--- src/rtl/epoca.sv ---
// epoca: one training epoch of a two-input FP16 perceptron with bias.
// Rev 1.0 -- LOAD, four SAMPLE cycles, then DONE; truncating FP16 mul/add.
`default_nettype none

module epoca #(
  parameter int WIDTH     = 16,
  parameter int N_SAMPLES = 4
) (
  input  logic                         clk,
  input  logic                         reset,
  input  logic [N_SAMPLES*WIDTH-1:0]   in1,
  input  logic [N_SAMPLES*WIDTH-1:0]   in2,
  input  logic [N_SAMPLES*WIDTH-1:0]   d,
  input  logic [WIDTH-1:0]             u,
  input  logic [WIDTH-1:0]             w0,
  input  logic [WIDTH-1:0]             w1,
  input  logic [WIDTH-1:0]             w2,
  output logic [N_SAMPLES*WIDTH-1:0]   result,
  output logic [WIDTH-1:0]             w0_out,
  output logic [WIDTH-1:0]             w1_out,
  output logic [WIDTH-1:0]             w2_out,
  output logic                         done
);

  typedef enum logic [1:0] {LOAD = 2'd0, SAMPLE = 2'd1, DONE = 2'd2} state_t;

  localparam logic [15:0] ONE     = 16'h3C00;
  localparam logic [14:0] MAX_MAG = 15'h7BFF;

  // Truncating FP16 multiply; subnormals flush to signed zero, overflow saturates.
  function automatic logic [15:0] fmul(input logic [15:0] a, input logic [15:0] b);
    logic               s;
    logic [21:0]        prod;
    logic signed [6:0]  er;
    logic [9:0]         frac;
    s    = a[15] ^ b[15];
    prod = {1'b1, a[9:0]} * {1'b1, b[9:0]};
    er   = $signed({2'b00, a[14:10]}) + $signed({2'b00, b[14:10]}) - 7'sd15;
    if (prod[21]) begin
      frac = 10'(prod >> 11);
      er   = er + 7'sd1;
    end else begin
      frac = 10'(prod >> 10);
    end
    if (a[14:10] == 5'd0 || b[14:10] == 5'd0) fmul = {s, 15'd0};
    else if (er >= 7'sd31)                    fmul = {s, MAX_MAG};
    else if (er <= 7'sd0)                     fmul = {s, 15'd0};
    else                                      fmul = {s, er[4:0], frac};
  endfunction

  // Truncating FP16 add with guard/round/sticky alignment; adding a zero returns the other operand.
  function automatic logic [15:0] fadd(input logic [15:0] a, input logic [15:0] b);
    logic               az, bz;
    logic [15:0]        big, sml;
    logic [4:0]         dexp;
    logic [13:0]        mb, ms;
    logic [27:0]        sh;
    logic [14:0]        sum;
    logic [13:0]        norm;
    logic [3:0]         lz;
    logic signed [6:0]  er;
    az = (a[14:10] == 5'd0);
    bz = (b[14:10] == 5'd0);
    if (a[14:0] >= b[14:0]) begin big = a; sml = b; end
    else                    begin big = b; sml = a; end
    dexp = big[14:10] - sml[14:10];
    mb   = {1'b1, big[9:0], 3'b000};
    ms   = {1'b1, sml[9:0], 3'b000};
    sh   = {ms, 14'd0} >> dexp;
    if (dexp > 5'd27) ms = 14'd1;
    else              ms = sh[27:14] | {13'd0, |sh[13:0]};
    if (big[15] ^ sml[15]) sum = {1'b0, mb} - {1'b0, ms};
    else                   sum = {1'b0, mb} + {1'b0, ms};
    lz = 4'd0;
    for (int i = 0; i < 14; i++) begin
      if (sum[i]) lz = 4'(13 - i);
    end
    if (sum[14]) begin
      norm = sum[14:1] | {13'd0, sum[0]};
      er   = $signed({2'b00, big[14:10]}) + 7'sd1;
    end else begin
      norm = sum[13:0] << lz;
      er   = $signed({2'b00, big[14:10]}) - $signed({3'b000, lz});
    end
    if (bz)                  fadd = {a[15], az ? 15'd0 : a[14:0]};
    else if (az)             fadd = b;
    else if (sum == 15'd0)   fadd = 16'h0000;
    else if (er >= 7'sd31)   fadd = {big[15], MAX_MAG};
    else if (er <= 7'sd0)    fadd = {big[15], 15'd0};
    else                     fadd = {big[15], er[4:0], 10'(norm >> 3)};
  endfunction

  state_t                       state, state_nxt;
  logic [1:0]                   idx, idx_nxt;
  logic [N_SAMPLES*WIDTH-1:0]   result_nxt;
  logic [WIDTH-1:0]             w0_nxt, w1_nxt, w2_nxt;
  logic [WIDTH-1:0]             x1, x2, dk, net, y, e, ue;

  assign x1  = in1[idx*WIDTH +: WIDTH];
  assign x2  = in2[idx*WIDTH +: WIDTH];
  assign dk  = d[idx*WIDTH +: WIDTH];
  assign net = fadd(fadd(w0_out, fmul(w1_out, x1)), fmul(w2_out, x2));
  assign y   = (!net[15] && net[14:0] != 15'd0) ? ONE : 16'h0000;
  assign e   = fadd(dk, y ^ 16'h8000);
  assign ue  = fmul(u, e);
  assign done = (state == DONE);

  always_comb begin
    state_nxt  = state;
    idx_nxt    = idx;
    result_nxt = result;
    w0_nxt     = w0_out;
    w1_nxt     = w1_out;
    w2_nxt     = w2_out;
    case (state)
      LOAD: begin
        w0_nxt    = w0;
        w1_nxt    = w1;
        w2_nxt    = w2;
        idx_nxt   = 2'd0;
        state_nxt = SAMPLE;
      end
      SAMPLE: begin
        result_nxt[idx*WIDTH +: WIDTH] = y;
        w0_nxt  = fadd(w0_out, ue);
        w1_nxt  = fadd(w1_out, fmul(ue, x1));
        w2_nxt  = fadd(w2_out, fmul(ue, x2));
        idx_nxt = idx + 2'd1;
        if (idx == 2'(N_SAMPLES - 1)) state_nxt = DONE;
      end
      DONE:    state_nxt = DONE;
      default: state_nxt = LOAD;
    endcase
  end

  always_ff @(posedge clk or posedge reset) begin
    if (reset) begin
      state  <= LOAD;
      idx    <= 2'd0;
      result <= '0;
      w0_out <= '0;
      w1_out <= '0;
      w2_out <= '0;
    end else begin
      state  <= state_nxt;
      idx    <= idx_nxt;
      result <= result_nxt;
      w0_out <= w0_nxt;
      w1_out <= w1_nxt;
      w2_out <= w2_nxt;
    end
  end

endmodule

`default_nettype wire

--- config.mk ---
export PLATFORM = asap7
export DESIGN_NAME = epoca
export DESIGN_NICKNAME = d
export VERILOG_FILES = /design/src/rtl/epoca.sv
export SDC_FILE = /design/constraint.sdc
export NUM_CORES = 2
export LEC_CHECK = 0
export CAP_MARGIN = 20
export CORE_MARGIN = 1.5
export CORE_UTILIZATION = 40
export CORNER = BC
export CTS_CLUSTER_SIZE = 24
export DETAILED_ROUTE_END_ITERATION = 16
export DONT_BUFFER_PORTS = 1
export PLACE_DENSITY = 0.57
export SLEW_MARGIN = 15
export SYNTH_ARGS = -nofsm -noshare
export SYNTH_HDL_FRONTEND = slang
export SYNTH_SLANG_ARGS = --single-unit
--- constraint.sdc ---
# times in ps, capacitances in fF
create_clock -name clk -period 7450 [get_ports clk]
set_clock_uncertainty 15 [all_clocks]
set_input_delay 1117.5 -clock clk [delete_from_list [all_inputs] [get_ports clk]]
set_output_delay 1117.5 -clock clk [all_outputs]
set_load 1 [all_outputs]
Yosys cells after proc, flatten, opt, wreduce, memory -nomap -nowiden
Index checks and enable logic that the tools add are counted. W data, S select, Z words.

Reduce and logical (&&, ||, !) cells: 42. Bitwise gates (word level): 24. Add/sub/neg operators: 47. Multipliers: 5. Shift operators: 17. Multiplexer cells: 210. Divide/modulo/power cells: 0. Equality and inequality tests: 9. Magnitude comparators: 34.

Operators by type and width (number): $mux W15 (41); $mux W16 (38); $mux W4 (87); $shiftx A64 B7 Y16 (3); $shr A28 B5 Y28 (6); $mux W14 (10); $mux W7 (16); $mul A11 B11 Y22 (5); $pmux W16 S2 (3); $add A14 B14 Y15 (6); $logic_not A15 Y1 (6); $sub A14 B14 Y15 (6); $or A14 B1 Y14 (6); $reduce_or A14 Y1 (6); $shl A14 B4 Y13 (6); $mux W13 (6); $or A13 B1 Y13 (6); $ge A7 B6 Y1 const B (11); $le A7 B1 Y1 const B (11); $ge A15 B15 Y1 (5); $logic_not A5 Y1 (15); $bwmux W64 (1); $shift A16 B34 Y64 const A (1); $shiftx A16 B34 Y64 (1); 27 further kinds (86).

Bits in latches: 0. Register bits: 116. Memory bits (read-only): 0. RAM bits: 0. Memories: 0.

Logic depth before layout (Yosys ltp)
Word-level depth: 160. Depth in mapped cells: 229. Depth with buffers taken out: 188.

Worst setup path before layout
OpenSTA, ideal clock, no wires.

Kind: input -> register. From: input in1[2]. To: register w2_out[2]. Path slack: 1643.3 ps. Arrival time: 5786.4 ps. Stages on the path: 201. Required time: 7429.8 ps. Setup time: 5.2 ps. Path through: AND2x2 -> AO21x1 -> NOR2x1 -> AO21x1 -> INVx1 -> BUFx4f -> BUFx2 -> AND2x2 -> FAx1 -> INVx1 -> FAx1 -> INVx1 -> FAx1 -> FAx1 -> FAx1 -> XOR2x2 -> AND4x1 -> NAND3x1 -> (+165 left out) -> XNOR2x2 -> AO22x1 -> BUFx2 -> NAND2x1 -> BUFx2 -> OR2x2 -> FAx1 -> INVx1 -> OA31x2 -> AOI21x1 -> XNOR2x2 -> OA21x2 -> XNOR2x2 -> OR5x1 -> AND2x2 -> AO221x1 -> AO221x1 -> OA21x2.

Word-level cells in the longest chain between the ends: 158.

RTL lines: from (decl) (RTL line 11) `input logic [N_SAMPLES*WIDTH-1:0] in1,`; $shiftx A64 B7 Y16 * (RTL line 99) `assign x1 = in1[idx*WIDTH +: WIDTH];`; $mul A11 B11 Y22 * (RTL line 37) `prod = {1'b1, a[9:0]} * {1'b1, b[9:0]};`; $mux W7 (RTL line 39) `if (prod[21]) begin`; $le A7 B1 Y1 (RTL line 47) `else if (er <= 7'sd0) fmul = {s, 15'd0};`; $mux W15 (RTL line 47); $mux W15 * (RTL line 46) `else if (er >= 7'sd31) fmul = {s, MAX_MAG};`; $mux W15 * (RTL line 45) `if (a[14:10] == 5'd0 || b[14:10] == 5'd0) fmul = {s, 15'd0};`; $ge A15 B15 Y1 (RTL line 64) `if (a[14:0] >= b[14:0]) begin big = a; sml = b; end`; (+142 left out); $mux W7 (RTL line 115) `case (state)`; $le A7 B1 Y1 (RTL line 89) `else if (er <= 7'sd0) fadd = {big[15], 15'd0};`; $mux W15 (RTL line 89); $mux W15 (RTL line 88) `else if (er >= 7'sd31) fadd = {big[15], MAX_MAG};`; $mux W16 (RTL line 87) `else if (sum == 15'd0) fadd = 16'h0000;`; $mux W16 (RTL line 86) `else if (az) fadd = b;`; $mux W16 (RTL line 85) `if (bz) fadd = {a[15], az ? 15'd0 : a[14:0]};`; $pmux W16 S2 (RTL line 115); to (signal assigned) (RTL line 150) `w2_out <= w2_nxt;`; to (decl) (RTL line 21) `output logic [WIDTH-1:0] w2_out,`.

Mark *: on every way between the ends. The rest lies on a longest branch, timed or not. The select of a mux whose other input is x is not followed. A chain may end at the register's enable or synchronous reset.

Final worst setup path
Same ends and word-level chain as after synthesis.

==> results by group <==
Placed design
  – Placed insts: a little under 8000
  – I/O Buffers: 0
  – Routability cong.: about 0.63
  – Post-DP HPWL: approximately 21 mm
  – Post-place setup slack: 738 ps

Die
  – Die Ht: just under 50 µm
  – Rows: 170
  – Initial Utilization: 0.402
  – Core ar.: between 2000 and 2500 µm²
  – Die width: between 40 and 50 µm
  – Io pins: approximately 370
  – Die ar.: 2410 µm²

GRT
  – Global route overflow: 0
  – Vias in the first global route: 62900
  – Global-route wire length before repair: approximately 37 mm
  – GRT Total Usage: 0.122
  – Largest net degree at the start of global routing: between 90 and 100
  – Grt M2 use: 0.272
  – M4 Usage GRT: 0.0351
  – GR peak layer: M2
  – M3 usage: 0.258

Route
  – M2 WL: between 8 and 9 mm
  – DR iter-0 viols: 2008
  – Pre-antenna DRT Iters: 5
  – M3 routed WL: 12.9 mm
  – Via count: between 70000 and 80000
  – Post-route ant nets: 0
  – Via density: roughly 9
  – Routed WL: roughly 26 mm
  – M4 wire length: between 3 and 4 mm
  – Drt drc: 0
  – WL per Instance: 3.26 µm

Clock tree
  – CTS sink count: 56
  – # hold bufs at CTS: 0
  – Worst-path clk slew: 16 ps
  – CTS HTree Levels: 2
  – Worst skew pair latency: around 39 ps
  – Postcts setup bufs: 0
  – CTS Root Cell: BUFx16f
  – CTS Buf Count: 5
  – Resize count post-CTS: 0
  – CTS tree: done
  – Clock tree buffer depth: 2

Finish
  – Layout cell share with drive strength beyond 1: 0.354
  – End-of-flow core utilization: 0.392
  – Area Growth Syn to Fin: -2.59%
  – Antenna diode count: 0
  – Post-route non-filler standard cell count: between 7000 and 8000
  – Fin nets: between 8000 and 9000

Worst setup path
  – Slowest stage delay, CP: 113 ps
  – Max FO, Critical Path: 33
  – Crit path required time: about 7500 ps
  – CP max-delay cell: FAx1
  – Cell with the most instances on the worst path: FAx1
  – Crit path DAT: roughly 6800 ps
  – WS Path Type: in2reg
  – CP Capture Type: flip-flop
  – CP Launch Type: primary input

Synthesis
  – Synth warnings: 1
  – Library cells used by synthesis: 62
  – Ys async rst share: 1.00
  – Post-synthesis sequential area ratio: 0.0250
  – Flop and latch count out of synthesis: 56
  – Top cell type's share of synthesized area: 0.0893
  – Synth Instances: slightly below 8000
  – Synth area leader: FAx1
  – Main synth FF type: DFFASRHQNx1
  – Mapped Area: ~850 µm²
  – Largest cells by area after synthesis: FAx1, XNOR2x2, AO21x1
  – Average cell area after synthesis: about 0.11 µm²
  – Post-synth top cells: INVx1, AO21x1, AND2x2, NAND2x1, AND3x1
  – Top-count cell post-synth: INVx1

Timing
  – Slew Limit Fails: 0
  – Fmax: ~150 MHz
  – Final WS setup: 698 ps
  – Period utilization: 0.906
  – Tightest Pin Transition: roughly 240 ps
  – Final setup viols: 0
  – Min Tclk post-route: 6752 ps
  – Final TNS setup: 0 ps
  – Slew HR: 0.256
  – Final Hold Viols: 0
  – RSZ-0062 raised after global routing: false

Hold path
  – Worst Hold Class: reg2reg

Run
  – Max_cap viols: 0

Run status
  – Status: completed
## cells by family after synthesis
| group | count (synthesis) | synth area share |
|---|---|---|
| and+or+nand+nor | 2940 | 0.318 |
| AOI/OAI and AO/OA | 2347 | 0.329 |
| buffers and inverters | 1380 | 0.0951 |
| xor gates and xnor gates | 605 | 0.114 |
| adders and majority gates | 566 | 0.119 |
| DFF | 56 | 0.0250 |
| other | 2 | 0.000103 |
## through the flow
| stage | hold slack, ps | area [µm²] |
|---|---|---|
| 2_1_floorplan | 31.9 | 855 |
| 3_3_place_gp | 46.8 | 825 |
| 3_5_place_dp | 46.5 | 827 |
| 4_1_cts | 46.8 | 829 |
| 5_1_grt | 48.8 | 829 |
| 6_report | 48.3 | 829 |
## placed cells by master, fill, tap and decap left out, drive strengths merged, types with 47 or more instances in the layout
cell type / n
AOI21: 192
AO32: 80
TIEHI: 56
AND3: 465
FA: 372
TIELO: 48
OR4: 99
XNOR2: 467
OR3: 345
OAI21: 183
NAND2: 614
AO22: 47
INV: 840
MAJ: 194
AND2: 624
AOI211: 48
NOR2: 276
OA21: 414
AOI22: 59
AO21: 694
AND4: 94
AO221: 92
NOR3: 47
NAND3: 58
OA211: 258
OR2: 263
XOR2: 138
OA31: 64
DFFASRHQN: 56
AO31: 61
## metal layers
layer,part of all wire,vias to the layer above
M7,0.00023,-
M6,0.0017,3
M5,0.029,11
M4,0.12,497
M3,0.50,5163
M2,0.35,40800
M1,-,25800
## flip-flops by register name, summed over array words and instances (netlist names)
signal	flops
w0_out	16
result	4
w2_out	16
idx	2
w1_out	16
state	2
## final timing paths
| path | start | endpoint | slack (ps) | cells past startpoint |
|---|---|---|---|---|
| worst max-delay path | in1[2] | w2_out[2]$_DFFE_PP0P_ | 698 | 176 |
| worst min-delay path | w1_out[13]$_DFFE_PP0P_ | w1_out[13]$_DFFE_PP0P_ | 48 | 1 |
| worst max register to register | idx[0]$_DFFE_PP0P_ | w2_out[2]$_DFFE_PP0P_ | 1513 | 177 |
| worst min register to register | w1_out[13]$_DFFE_PP0P_ | w1_out[13]$_DFFE_PP0P_ | 48 | 1 |
| max in group asynchronous | reset | w2_out[2]$_DFFE_PP0P_ | 6274 | 2 |
| min in group asynchronous | reset | w1_out[10]$_DFFE_PP0P_ | 1083 | 2 |
## layout make-up
type,instances,area [µm²]
multi-input cells,6458,749
repair buffers,26,3.32
well taps,426,12.4
inverters,838,36.8
fillers,10900,1290
clock inverters,2,0.175
clock buffers,6,1.68
flip-flops and latches,56,21.2
tie cells,104,4.55
## critical path: cells and delay by family
kind	cells	cell delay [ps]
AOI/OAI and AO/OA	65	1935
and+or+nand+nor	52	1677
adders and majority gates	24	1034
xor gates and xnor gates	15	503
buffers and inverters	20	379
Power is left out: the tool's default activity adds up to more than one toggle a clock period on the data nets, which glitch-free logic cannot reach.
